===== config.mk =====
export PLATFORM = ihp-sg13g2
export DESIGN_NAME = branch_resolve_queue
export DESIGN_NICKNAME = d
export VERILOG_FILES = /design/src/rtl/bpred_pkg.sv /design/src/rtl/brq_sat_counter.sv /design/src/rtl/branch_resolve_queue.sv
export SDC_FILE = /design/constraint.sdc
export NUM_CORES = 1
export LEC_CHECK = 0
export BUFFER_PORTS_ARGS = -buffer_cell sg13g2_buf_2
export CORE_MARGIN = 25
export CORE_UTILIZATION = 25
export DETAILED_ROUTE_END_ITERATION = 7
export GPL_TIMING_DRIVEN = 0
export PLACE_DENSITY_LB_ADDON = 0.08
export SYNTH_ARGS = -nofsm -noshare
export SYNTH_HDL_FRONTEND = slang
export SYNTH_SLANG_ARGS = --single-unit
export TNS_END_PERCENT = 30

===== constraint.sdc =====
create_clock -name i_clk -period 1.68 [get_ports i_clk]
set_input_delay 0.168 -clock i_clk [delete_from_list [all_inputs] [get_ports i_clk]]
set_output_delay 0.168 -clock i_clk [all_outputs]
set_load 0.05 [all_outputs]

===== src/rtl/bpred_pkg.sv =====
// Shared branch-prediction types and saturating arithmetic helpers.
// Used by the resolve queue and the bimodal predictor counters.
package bpred_pkg;

    localparam int BPRED_PC_W = 64;

    typedef struct packed {
        logic [BPRED_PC_W-1:0] pc;
        logic                  pred_taken;
        logic                  pred_known;
        logic                  valid;
    } brq_entry_t;

    function automatic logic [63:0] inc_sat(
        input logic [63:0] v,
        input logic [63:0] max
    );
        return (v >= max) ? max : v + 64'd1;
    endfunction

    function automatic logic [63:0] dec_sat(input logic [63:0] v);
        return (v == 64'd0) ? 64'd0 : v - 64'd1;
    endfunction

endpackage


===== src/rtl/brq_sat_counter.sv =====
// Saturating up-counter for branch statistics.
module brq_sat_counter
    import bpred_pkg::*;
#(
    parameter int CNT_W = 32
) (
    input  logic             clk,
    input  logic             rst_n,
    input  logic             en,
    output logic [CNT_W-1:0] cnt
);

    localparam logic [63:0] MAX = 64'({CNT_W{1'b1}});

    always_ff @(posedge clk or negedge rst_n) begin
        if (!rst_n) begin
            cnt <= '0;
        end else if (en) begin
            cnt <= CNT_W'(inc_sat(64'(cnt), MAX));
        end
    end

endmodule


===== src/rtl/branch_resolve_queue.sv =====
// In-order branch tracking queue: forwards PCs to the predictor,
// captures predictions, and emits predictor updates on resolve.
module branch_resolve_queue
    import bpred_pkg::*;
#(
    parameter int DEPTH = 8,
    parameter int PC_W  = 64,
    parameter int CNT_W = 32
) (
    input  logic             i_clk,
    input  logic             i_reset_n,
    input  logic             i_alloc_valid,
    input  logic [PC_W-1:0]  i_alloc_pc,
    output logic             o_alloc_ready,
    output logic             o_pred_valid,
    output logic [PC_W-1:0]  o_pred_pc,
    input  logic             i_pred_taken,
    input  logic             i_resolve_valid,
    input  logic             i_resolve_taken,
    output logic             o_resolve_ready,
    input  logic             i_flush,
    output logic             o_update_valid,
    output logic [PC_W-1:0]  o_update_pc,
    output logic             o_result_taken,
    output logic             o_mispredict,
    output logic [CNT_W-1:0] o_branch_cnt,
    output logic [CNT_W-1:0] o_mispred_cnt
);

    localparam int IW = $clog2(DEPTH);
    localparam int CW = IW + 1;

    brq_entry_t      entries [DEPTH];
    logic [IW-1:0]   head;
    logic [IW-1:0]   tail;
    logic [IW-1:0]   pend_idx;
    logic [CW-1:0]   count;
    logic            pend_valid;
    logic            alloc_fire;
    logic            res_fire;
    logic            head_pend;
    logic            eff_pred;
    logic            mispredict;

    assign o_alloc_ready   = (count != CW'(DEPTH));
    assign alloc_fire      = i_alloc_valid & o_alloc_ready & ~i_flush;
    assign o_pred_valid    = alloc_fire;
    assign o_pred_pc       = i_alloc_pc;

    // Head still waiting on its prediction: take it straight off the port.
    assign head_pend       = pend_valid & (pend_idx == head);
    assign eff_pred        = head_pend ? i_pred_taken
                                       : entries[head].pred_taken;
    assign o_resolve_ready = (count != '0) &
                             (entries[head].pred_known | head_pend);
    assign res_fire        = i_resolve_valid & o_resolve_ready & ~i_flush;
    assign mispredict      = i_resolve_taken != eff_pred;

    always_ff @(posedge i_clk or negedge i_reset_n) begin
        if (!i_reset_n) begin
            head           <= '0;
            tail           <= '0;
            count          <= '0;
            pend_valid     <= 1'b0;
            pend_idx       <= '0;
            o_update_valid <= 1'b0;
            o_update_pc    <= '0;
            o_result_taken <= 1'b0;
            o_mispredict   <= 1'b0;
            for (int i = 0; i < DEPTH; i++) begin
                entries[i] <= '0;
            end
        end else begin
            o_update_valid <= 1'b0;
            o_mispredict   <= 1'b0;
            if (i_flush) begin
                head       <= '0;
                tail       <= '0;
                count      <= '0;
                pend_valid <= 1'b0;
                for (int i = 0; i < DEPTH; i++) begin
                    entries[i].valid      <= 1'b0;
                    entries[i].pred_known <= 1'b0;
                end
            end else begin
                if (pend_valid) begin
                    entries[pend_idx].pred_taken <= i_pred_taken;
                    entries[pend_idx].pred_known <= 1'b1;
                end
                if (alloc_fire) begin
                    entries[tail] <= '{
                        pc:         BPRED_PC_W'(i_alloc_pc),
                        pred_taken: 1'b0,
                        pred_known: 1'b0,
                        valid:      1'b1
                    };
                    tail <= tail + 1'b1;
                end
                pend_valid <= alloc_fire;
                pend_idx   <= tail;
                if (res_fire) begin
                    head                 <= head + 1'b1;
                    entries[head].valid  <= 1'b0;
                    o_update_valid       <= 1'b1;
                    o_update_pc          <= PC_W'(entries[head].pc);
                    o_result_taken       <= i_resolve_taken;
                    o_mispredict         <= mispredict;
                end
                count <= count + CW'(alloc_fire) - CW'(res_fire);
            end
        end
    end

    brq_sat_counter #(.CNT_W(CNT_W)) u_branch_cnt (
        .clk   (i_clk),
        .rst_n (i_reset_n),
        .en    (res_fire),
        .cnt   (o_branch_cnt)
    );

    brq_sat_counter #(.CNT_W(CNT_W)) u_mispred_cnt (
        .clk   (i_clk),
        .rst_n (i_reset_n),
        .en    (res_fire & mispredict),
        .cnt   (o_mispred_cnt)
    );

endmodule


Word level (Yosys, flattened, before mapping) --
Index checks and enable logic that the tools add are counted.
Cells by class: order comparisons 8, $add $sub $neg 6, bitwise operators 12, reductions and logical operators 7, eq/ne operators 3, muxes and demuxes 41
Operators by type and width (number):
- $mux W536 | 5
- $bwmux W536 | 4
- $demux W67 S3 | 4
- $bmux W67 S3 | 1
- $mux W67 | 3
- $add A32 B1 Y32 const B | 2
- $ge A32 B32 Y1 const B | 2
- $mux W32 | 2
- $mux W2 | 9
- $mux W3 | 5
- $ge A4 B4 Y1 const B | 3
- $lt A4 B1 Y1 const B | 3
- $not A3 Y4 | 3
- $and A1 B1 Y1 | 7
- $mux W1 | 7
- $add A3 B1 Y3 const B | 2
- $add A4 B1 Y4 | 1
- $mux W4 | 1
- $ne A4 B4 Y1 const B | 1
- $reduce_bool A2 Y1 | 2
- $reduce_bool A4 Y1 | 1
- $sub A4 B1 Y4 | 1
- $eq A3 B3 Y1 | 1
- $logic_and A1 B1 Y1 | 3
- 4 further kinds | 4
Word-level totals: register bits 681, input bits 71, output and inout port bits 198

Longest topological paths before layout --
Gate-level depths: netlist (run 1).
word-level depth 15, depth in mapped cells 11, gate-level depth less buffers 6

By module --
Synthesis (run 1) repeated with hierarchy kept, for this count alone.
Unflattened totals: cell total of the unflattened synthesis 2102, area total of the unflattened synthesis 57160.9 um^2
Modules (own cells, without submodules):
- branch_resolve_queue | area an instance 51565.2 um^2, cells an instance 1788, instances 1
- brq_sat_counter | area an instance 2797.8 um^2, cells an instance 157, instances 2

Worst setup path before layout (run 1) --
Ideal clock, no wire load.
path kind flip-flop to flip-flop, start reg u_mispred_cnt.cnt[0], end reg u_mispred_cnt.cnt[30], stages on the path, launching flop included 9, arrival time 1.503 ns, buffers on the path 2, library setup time 0.122 ns, setup slack 0.055 ns, cell sequence dfrbpq_1 -> buf_8 -> nand4_1 -> nor4_2 -> nand2_2 -> nor4_2 -> and2_1 -> buf_8 -> mux2_1
On the way: longest elaborated chain between the ends 2
Ends and longest elaborated chain:
- from (decl) | RTL line brq_sat_counter.sv:10 | output logic [CNT_W-1:0] cnt
- from (signal assigned) | RTL line brq_sat_counter.sv:19 | cnt <= CNT_W'(inc_sat(64'(cnt), MAX));
- $add A32 B1 Y32 or $ge A32 B32 Y1 (tied branches) | RTL line bpred_pkg.sv:18 | return (v >= max) ? max : v + 64'd1;
- $mux W32 * | RTL line bpred_pkg.sv:18
Every way passes the cells marked *; elsewhere a longest branch is shown, timed or not. A chain may end at the register's enable or synchronous reset.

Worst setup path after layout (run 1) --
start reg head[0], end reg u_branch_cnt.cnt[24]
On the way: longest elaborated chain between the ends 8
Ends and longest elaborated chain:
- from (decl) | RTL line branch_resolve_queue.sv:34 | logic [IW-1:0] head;
- from (signal assigned) | RTL line branch_resolve_queue.sv:102 | head <= head + 1'b1;
- $not A3 Y4 (implied by the code) | RTL line branch_resolve_queue.sv:55 | (entries[head].pred_known | head_pend);
- $bmux W67 S3 | RTL line branch_resolve_queue.sv:55
- $mux W67 (2 in series)
- $or A1 B1 Y1 * | RTL line branch_resolve_queue.sv:55
- $and A1 B1 Y1 * | RTL line branch_resolve_queue.sv:54 | assign o_resolve_ready = (count != '0) &
- $and A1 B1 Y1 * (2 in series) | RTL line branch_resolve_queue.sv:56 | assign res_fire = i_resolve_valid & o_resolve_ready & ~i_flush;
- to (signal assigned) | RTL line brq_sat_counter.sv:19
- to (decl) | RTL line brq_sat_counter.sv:10
Every way passes the cells marked *; elsewhere a longest branch is shown, timed or not. The select of a mux whose other input is x is not followed.

==> impl_metrics.toml, run 1 <==
[sta]
tightest_slew_ns = 0.352
drv_slew = 0
fanout_violations = 1
fin_ws_ns = -0.116
hold_viol_final = 0
fin_crit_sh = 1.07
tns_ns = -3.91
rsz0062_at_grt = "true"
max_slew_margin = 0.860
clock-skew-final_ns = 0.00774
setup_viol = 89
post-route-min-period_ns = 1.80
fmax_mhz = 557

[synth]
avgSynthCellArea_sq_um = 24.7
synthTopCellsByArea = "dfrbpq_1 (58%), mux2_1 (18%), mux4_1 (8.8%), buf_1 (2.6%), nand2_1 (1.7%)"
synth_flop_cell = "dfrbpq_1"
yosys.area.top_type = "dfrbpq_1"
syn_nets = 2372
syn_area_sq_um = 56800
synth-seq-cells = 673
synth_cells = 2301
synth_top_area_share = 0.581
synth-seq-area-share = 0.581
synth_cell_types = 36
yosys_warnings = 1

[global_routing]
grt_busiest_layer = "Metal2"
use_metal2 = 0.150
grt_use_metal3 = 0.120
grtUsageTotal = 0.0668
grt_max_degree = 17
grt_overflow_total = 0
grt_pass1_wl_um = 206000
grt_pass1_vias = 22500
antenna_found_initial = 0
use_metal4 = 0

[floorplan]
start_util = 0.253
io_pins = 269
tap_cells = 0
coreArea_sq_um = 225000
die_y_um = 527
dieArea_sq_um = 277000
die_w_um = 527
fp-row-count = 125

[status]
status = "finished with violations"
failed_checks = "fanout limit, setup timing"

[clock_network]
cts_buffers = 102
cts_htree_levels = 4
clockBufferDepth = 3
cts_sinks = 673
tritoncts = "built"
path_clk_slew_ns = 0.03
clock_latency_ns = 0.36
root_buffer = "buf_16"

[placed_design]
pre_cts_ws_ns = -1.70
dp_cells = 2755
placed_cell_area_sq_um = 60400
io_buffers = 201
dp_hpwl_um = 109000
gp_congestion = 0.504

[job]
cap_violations = 0

[layout]
nNetsFinal = 3002
design_area_sq_um = 70200
drive_above_1_share = 0.243
stdcell_count = 2945
final_common_cell = "dfrbpq_1"
final_cell_mix = "dfrbpq_1 (669), mux2_1 (555), buf_1 (369)"
area_delta_synth_final_pct = 23.6

[pwr]
power_leakage_uw = 10.2
p_per_area_nw_per_um2 = 697
vdd_drop_max_mv = 16.1
total_power_uw = 48900

[critical_path]
crit_path_end_kind = "flop"
cp-start-kind = "flop"
cp_common_cell = "buf_16"
cp_max_fo = 7
crit_slowest_cell = "dfrbpq_2"
criticalPathCategory = "flop to flop"
path_buf_inv = 9
required_ns = 1.92
cp_top_family = "buffers and inverters"
cp.arrival_ns = 2.04
critPathMaxStageDelay_ns = 0.20
worstPathCellList = "buf_16, buf_16, mux2_1, mux4_1, o21ai_1, buf_4, buf_8, buf_16, buf_16, buf_16, buf_2, buf_16, nor3_1, xnor2_1, nand2_1"

[detailed_routing]
vias = 19700
drtPass1Iterations = 4
ant_nets = 0
post-route-drc-count = 0
routedWlPerCell_um = 49.5
wl_um = 146000
drt_iter0_markers = 675
viasPerCell = 6.69

[min_path]
hp-class = "primary input to flop"
## synthesized netlist by cell type, types with 4 or more instances
library cell    n
a21oi_1        96
a21oi_2         4
and2_1         12
and3_1          8
and4_1         10
buf_1         201
buf_2          54
buf_4          44
buf_8          20
dfrbpq_1      673
inv_1          28
mux2_1        555
mux4_1        131
nand2_1       130
nand2b_1        4
nand3_1        20
nand4_1        27
nor2_1         29
nor2b_1        74
nor3_1         38
nor4_1          8
nor4_2          5
o21ai_1        80
or2_1           7
xnor2_1        25
## what timing repair did
item	CTS	global route
hold endpoints to repair	6	0
pin swaps	42	32
resized for setup	397	149
endpoints found under the setup margin	618	517
hold buffers	4	0
setup buffers	55	28
## metrics by stage
| stage | util | hold slack [ns] |
|---|---|---|
| final | 0.312 | 0.102 |
| after global routing | 0.312 | 0.0196 |
| after CTS | 0.307 | 0.0000622 |
| after detailed placement | 0.269 | 0.275 |
| after global placement | 0.261 | 0.274 |
| after floorplan | - | 0.264 |
## kinds of logic after synthesis
group / share of synthesized area
flops: 0.581
mux: 0.265
simple gates: 0.0603
buf+inv: 0.0567
xor+xnor: 0.00690
compound gates: 0.0302
## flip-flops by register name, indices dropped and copies added (netlist names)
name and count:
pend_idx 3, u_mispred_cnt.cnt 32, head 3, pend_valid 1, tail 3, o_update_pc 64, o_result_taken 1, entries 528
u_branch_cnt.cnt 32, o_mispredict 1, o_update_valid 1, count 4
## metal layers
metal,up-vias,wire (um)
Metal3,72,71800
Metal5,-,0
Metal1,10100,-
Metal4,0,428
Metal2,9558,73500
## report_power, final
part	total, uW	switching, uW	internal [uW]
Sequential	27000	1110	25900
Combinational	6840	3380	3460
Clock	15000	5160	9840
## worst reg2reg max path, stage by stage, from the launching register on
cell and delay (ns):
dfrbpq_2 0.20, buf_16 0.08, buf_16 0.08, mux2_1 0.14, mux4_1 0.20, o21ai_1 0.08
buf_4 0.09, buf_8 0.08, buf_16 0.08, buf_16 0.07, buf_16 0.08, buf_2 0.10
buf_16 0.08, nor3_1 0.12, xnor2_1 0.12, nand2_1 0.07
## layout make-up
cell class / instances / area, sq um
repair buffers: 534 / 6990
clock inverters: 1 / 5.44
fillers: 14100 / 155000
clock buffers: 114 / 5170
plain buffers: 311 / 3740
multi-input cells: 1280 / 21100
diodes: 3 / 16.3
inverters: 29 / 171
flip-flops and latches: 673 / 33000
## final timing paths
kind | startpoint | endpoint | slack, ns | depth (start not counted)
max | head[0]$_DFFE_PN0P_ | u_branch_cnt.cnt[24]$_DFFE_PN0P_ | -0.12 | 15
min | i_alloc_pc[34] | entries[171]$_DFFE_PN0N_ | 0.10 | 2
max reg2reg | head[0]$_DFFE_PN0P_ | u_branch_cnt.cnt[24]$_DFFE_PN0P_ | -0.12 | 15
min reg2reg | o_update_pc[42]$_DFFE_PN0P_ | o_update_pc[42]$_DFFE_PN0P_ | 0.28 | 2
max in group asynchronous | i_reset_n | entries[116]$_DFFE_PN0N_ | 0.31 | 6
min in group asynchronous | i_reset_n | o_update_pc[23]$_DFFE_PN0P_ | 0.59 | 4
No activity file was read; power rests on OpenSTA's default activity.
==> run 2: changes to the inputs <==
--- a/config.mk
+++ b/config.mk
@@ -7,7 +7,7 @@
 export LEC_CHECK = 0
 export BUFFER_PORTS_ARGS = -buffer_cell sg13g2_buf_2
 export CORE_MARGIN = 25
-export CORE_UTILIZATION = 25
+export CORE_UTILIZATION = 59
 export DETAILED_ROUTE_END_ITERATION = 7
 export GPL_TIMING_DRIVEN = 0
 export PLACE_DENSITY_LB_ADDON = 0.08
==> run 2 against run 1 <==
Net effect: the flow still finishes with violations (fanout limit, setup timing); non-clock buffer count shrank 19; die area shrank 53%; combinational power down 3.9%; power shrank 1.2%; critical endpoint is now count[2]$_DFF_PN0_; largest cell class unchanged; highest routed layer is now Metal5.
==> impl_metrics.toml, run 2 (synthesis results as in run 1) <==
[pwr]
total_power_uw = 48300
vdd_drop_max_mv = 8.06
power_leakage_uw = 2.27
p_per_area_nw_per_um2 = 704

[detailed_routing]
routedWlPerCell_um = 40.1
route.metal3.wl_um = 55400
wl_um = 117000
vias = 20100
drt_iter0_markers = 959
wl_metal4_um = 2190
metal2_length_um = 59600
drtPass1Iterations = 4
viasPerCell = 6.88
ant_nets = 0
post-route-drc-count = 0

[sta]
max_slew_margin = 0.820
clock-skew-final_ns = 0.0157
drv_slew = 0
fin_ws_ns = -0.110
rsz0062_at_grt = "true"
fin_crit_sh = 1.07
post-route-min-period_ns = 1.79
setup_viol = 103
hold_viol_final = 0
tns_ns = -3.57
tightest_slew_ns = 0.451
fanout_violations = 1
fmax_mhz = 559

[layout]
n_fill_cell = 3636
design_area_sq_um = 68700
seqCellArea_sq_um = 33000
drive_above_1_share = 0.209
top_register = "entries"
top_regs = "entries x528, o_update_pc x64"
final_core_util = 0.725
final_common_cell = "dfrbpq_1"
area_delta_synth_final_pct = 21.0
multi_input_area_sq_um = 20900
antenna_cells = 0
largest_reg_flops = 528
nNetsFinal = 2983
final_cell_mix = "dfrbpq_1 (669), mux2_1 (555), buf_1 (397)"

[global_routing]
antenna_found_initial = 0
grtUsageTotal = 0.114
grt_max_degree = 17
grt_overflow_total = 0
grt_pass1_vias = 21900
grt_pass1_wl_um = 174000

[clock_network]
cts_htree_levels = 4
cts_buffers = 102
cts_sinks = 673
clockBufferDepth = 3
root_buffer = "buf_16"
tritoncts = "built"
cts_hold_buf = 0
clock_latency_ns = 0.35
path_clk_slew_ns = 0.03

[floorplan]
die_y_um = 360
start_util = 0.599
io_pins = 269
coreArea_sq_um = 94800
tap_cells = 0
fp-row-count = 81
die_w_um = 360
dieArea_sq_um = 130000

[critical_path]
critPathMaxStageDelay_ns = 0.24
cp_common_cell = "buf_8"
worstPathCellList = "buf_8, buf_16, mux2_1, mux4_1, o21ai_1, buf_4, buf_8, buf_16, buf_1, buf_8, nand3_1, a21o_1, a21oi_1"
cp.arrival_ns = 2.01
crit_path_end_kind = "flop"
crit_slowest_cell = "mux4_1"
required_ns = 1.90
cp_max_fo = 8
criticalPathCategory = "flop to flop"
cp-start-kind = "flop"

[placed_design]
dp_hpwl_um = 85700
io_buffers = 201
placed_cell_area_sq_um = 60400
gp_congestion = 0.537

[status]
status = "finished with violations"
failed_checks = "fanout limit, setup timing"

[job]
cap_violations = 0

[min_path]
hp-class = "primary input to flop"
[run 2: cell types whose count changed in the layout (fill, tap and decap cells not counted), moves of 3 or more]
cell,previous run,this run
a21oi_2,19,12
buf_2,278,262
nor3_1,21,27
buf_1,369,397
antennanp,3,0
nor3_2,18,12
buf_16,168,149
buf_4,31,50
nand2_1,67,110
dlygate4sd3_1,4,0
nand2_2,66,23
a21oi_1,81,88
buf_8,109,82
[run 2: layout make-up]
class                   instances  share of cell area
flip-flops and latches        673               0.480
clock buffers                 114              0.0753
inverters                      29             0.00248
clock inverters                 1           0.0000793
repair buffers                511              0.0854
plain buffers                 315              0.0530
multi-input cells            1280               0.304
[run 2: report_power, final]
part	total, uW	switching [uW]	internal [uW]
Sequential	27000	1100	25900
Clock	14700	4870	9840
Combinational	6570	3240	3330
Total	48300	9210	39100
[run 2: worst max-delay path, delay by kind of cell, from the launching register on]
| family | cells | cell delay (ns) |
|---|---|---|
| DFF | 1 | 0.21 |
| buffers and inverters | 7 | 0.63 |
| muxes | 2 | 0.40 |
| AOI/OAI and AO/OA | 3 | 0.33 |
| and+or+nand+nor | 1 | 0.09 |
[run 2: timing repair]
action | in CTS | in global routing
resized for setup | 269 | 96
setup endpoints to repair | 601 | 447
setup buffers | 29 | 28
pin swaps | 25 | 47
endpoints found under the hold margin | 0 | 0
[run 2: worst paths after layout]
path | start | to | slack [ns] | cells after the start
setup / recovery | head[0]$_DFFE_PN0P_ | count[2]$_DFF_PN0_ | -0.11 | 13
hold / removal | i_resolve_taken | o_result_taken$_DFFE_PN0P_ | 0.08 | 2
setup reg to reg | head[0]$_DFFE_PN0P_ | count[2]$_DFF_PN0_ | -0.11 | 13
hold reg to reg | o_update_pc[10]$_DFFE_PN0P_ | o_update_pc[10]$_DFFE_PN0P_ | 0.28 | 2
max in group asynchronous | i_reset_n | entries[392]$_DFFE_PN0N_ | 0.28 | 7
min in group asynchronous | i_reset_n | o_update_pc[16]$_DFFE_PN0P_ | 0.66 | 4
[run 2: metrics by stage]
step           hold WS [ns]  setup WS, ns  std cells
6_report             0.0780        -0.110       2923
5_1_grt             0.00744        -0.157       2923
2_1_floorplan         0.264        0.0550       2301
3_5_place_dp          0.275         -1.35       2755
3_3_place_gp          0.271         -6.89       2502
4_1_cts              0.0155       -0.0656       2896
[run 2: per-layer routing]
metal / part of all wire / global-route usage
Metal5: 0.00058 / 0
Metal4: 0.019 / 0.00195
Metal3: 0.47 / 0.196
Metal2: 0.51 / 0.265
==> run 3: changes to the inputs <==
--- a/config.mk
+++ b/config.mk
@@ -10,6 +10,7 @@
 export CORE_UTILIZATION = 59
 export DETAILED_ROUTE_END_ITERATION = 7
 export GPL_TIMING_DRIVEN = 0
+export HOLD_SLACK_MARGIN = 0.08
 export PLACE_DENSITY_LB_ADDON = 0.08
 export SYNTH_ARGS = -nofsm -noshare
 export SYNTH_HDL_FRONTEND = slang
==> run 3 against run 2 <==
Net effect: core utilization grew 0.90 points; count of clock-buffer cells in the layout unchanged; via count is 1.3% higher; critical path type unchanged; sequential power about the same; non-clock buffer count increased by 52; routed wire length up 0.73%; die area stayed put; register-to-register slack hardly changed; the run still ends with fanout limit, setup timing unresolved; clock skew is 0.0014 ns lower; setup slack gained 0.0087 ns; combinational power grew 1%.
==> impl_metrics.toml, run 3 (synthesis results as in run 1) <==
[layout]
top_register = "entries"
final_cell_mix = "dfrbpq_1 (669), mux2_1 (555), buf_1 (397)"
drive_above_1_share = 0.205
largest_reg_flops = 528
final_common_cell = "dfrbpq_1"
nNetsFinal = 3035
stdcell_count = 2975
top_regs = "entries x528, o_update_pc x64"
area_delta_synth_final_pct = 22.5
antenna_cells = 0
final_core_util = 0.734

[pwr]
power_leakage_uw = 2.24
vdd_drop_max_mv = 8.08
p_per_area_nw_per_um2 = 696

[sta]
fmax_mhz = 561
fanout_violations = 1
setup_viol = 96
post-route-min-period_ns = 1.78
max_slew_margin = 0.819
fin_ws_ns = -0.102
tightest_slew_ns = 0.455
rsz0062_at_grt = "true"
drv_slew = 0
clock-skew-final_ns = 0.0143
hold_viol_final = 0
fin_crit_sh = 1.06

[status]
status = "finished with violations"
failed_checks = "fanout limit, setup timing"

[floorplan]
fp-row-count = 81
start_util = 0.599
coreArea_sq_um = 94800
dieArea_sq_um = 130000
io_pins = 269
tap_cells = 0
die_y_um = 360
die_w_um = 360

[clock_network]
root_buffer = "buf_16"
tritoncts = "built"
cts_sinks = 673
cts_htree_levels = 4
clock_latency_ns = 0.35
clockBufferDepth = 3
cts_buffers = 102
path_clk_slew_ns = 0.03

[critical_path]
cp_common_cell = "buf_8"
required_ns = 1.90
cp_max_fo = 8
crit_path_end_kind = "flop"
rrSetupSlack_ns = -0.10
crit_slowest_cell = "mux4_1"
cp.arrival_ns = 2.00
critPathMaxStageDelay_ns = 0.23
cp_top_family = "buffers and inverters"
criticalPathCategory = "flop to flop"
path_buf_inv = 7
worstPathCellList = "buf_8, buf_16, mux2_1, mux4_1, o21ai_1, buf_4, buf_8, buf_16, buf_1, buf_8, nand3_1, a21o_1, a21oi_1"
cp-start-kind = "flop"

[job]
cap_violations = 0

[detailed_routing]
vias = 20400
routedWlPerCell_um = 39.7
post-route-drc-count = 0
wl_um = 118000
viasPerCell = 6.85
ant_nets = 0
drt_iter0_markers = 887
drtPass1Iterations = 5

[global_routing]
grt_pass1_wl_um = 174000
use_metal2 = 0.266
antenna_found_initial = 0
grt_overflow_total = 0
use_metal4 = 0.00195
grt_busiest_layer = "Metal2"
grt_pass1_vias = 22000
grt_max_degree = 17
grt_use_metal3 = 0.196
grtUsageTotal = 0.114

[placed_design]
gp_congestion = 0.537
dp_cells = 2755
io_buffers = 201
dp_hpwl_um = 85700

[min_path]
hp-class = "primary input to flop"
run 3: layout make-up:
type | count | area [sq um]
Sequential cell | 673 | 33000
Fill cell | 3572 | 25300
Multi-Input combinational cell | 1280 | 20900
Timing Repair Buffer | 563 | 6720
Clock buffer | 114 | 5170
Buffer | 315 | 3640
Inverter | 29 | 171
Clock inverter | 1 | 5.44
run 3: what timing repair did:
| item | in CTS | in global routing |
|---|---|---|
| hold endpoints to repair | 76 | 173 |
| pin swaps | 25 | 47 |
| setup buffers | 29 | 28 |
| setup endpoints to repair | 601 | 447 |
| gates resized for setup | 269 | 96 |
| hold buffers | 26 | 26 |
run 3: routing by layer:
layer | vias to the layer above | share of wire | wire length [um]
Metal1 | 10100 | - | -
Metal4 | 4 | 0.018 | 2160
Metal2 | 9922 | 0.51 | 60400
Metal3 | 310 | 0.47 | 55500
Metal5 | - | 0.000051 | 6
run 3: final timing paths:
kind / startpoint / end / cells after the start
worst max-delay path: head[0]$_DFFE_PN0P_ / count[2]$_DFF_PN0_ / 13
worst min register to register: o_update_pc[10]$_DFFE_PN0P_ / o_update_pc[10]$_DFFE_PN0P_ / 2
max in group asynchronous: i_reset_n / entries[392]$_DFFE_PN0N_ / 7
min in group asynchronous: i_reset_n / entries[336]$_DFF_PN0_ / 4
worst max register to register: head[0]$_DFFE_PN0P_ / count[2]$_DFF_PN0_ / 13
worst min-delay path: i_alloc_pc[63] / entries[66]$_DFFE_PN0N_ / 2
run 3: where the power goes:
part	internal (uW)	total [uW]	switching (uW)
logic	3390	6650	3260
clock network	9840	14700	4870
registers	25900	27000	1100
total	39200	48400	9240
run 3: through the flow:
stage	area [sq um]	hold WS (ns)	total power, uW	TNS (ns)	worst slack, ns
final	69500	0.137	48400	-2.75	-0.102
after global routing	69500	0.0797	49700	-9.07	-0.157
after CTS	68100	0.0807	48300	-1.27	-0.0656
after detailed placement	60400	0.275	33400	-277.57	-1.35
after global placement	58600	0.271	33700	-4297.13	-6.89
after floorplan	56800	0.264	31400	0	0.0550
run 3: worst register-to-register path, stage by stage (launching register included):
cell and delay, ns:
dfrbpq_2 0.21, buf_8 0.09, buf_16 0.07, mux2_1 0.17, mux4_1 0.23, o21ai_1 0.13
buf_4 0.14, buf_8 0.08, buf_16 0.08, buf_1 0.09, buf_8 0.08, nand3_1 0.09
a21o_1 0.13, a21oi_1 0.07
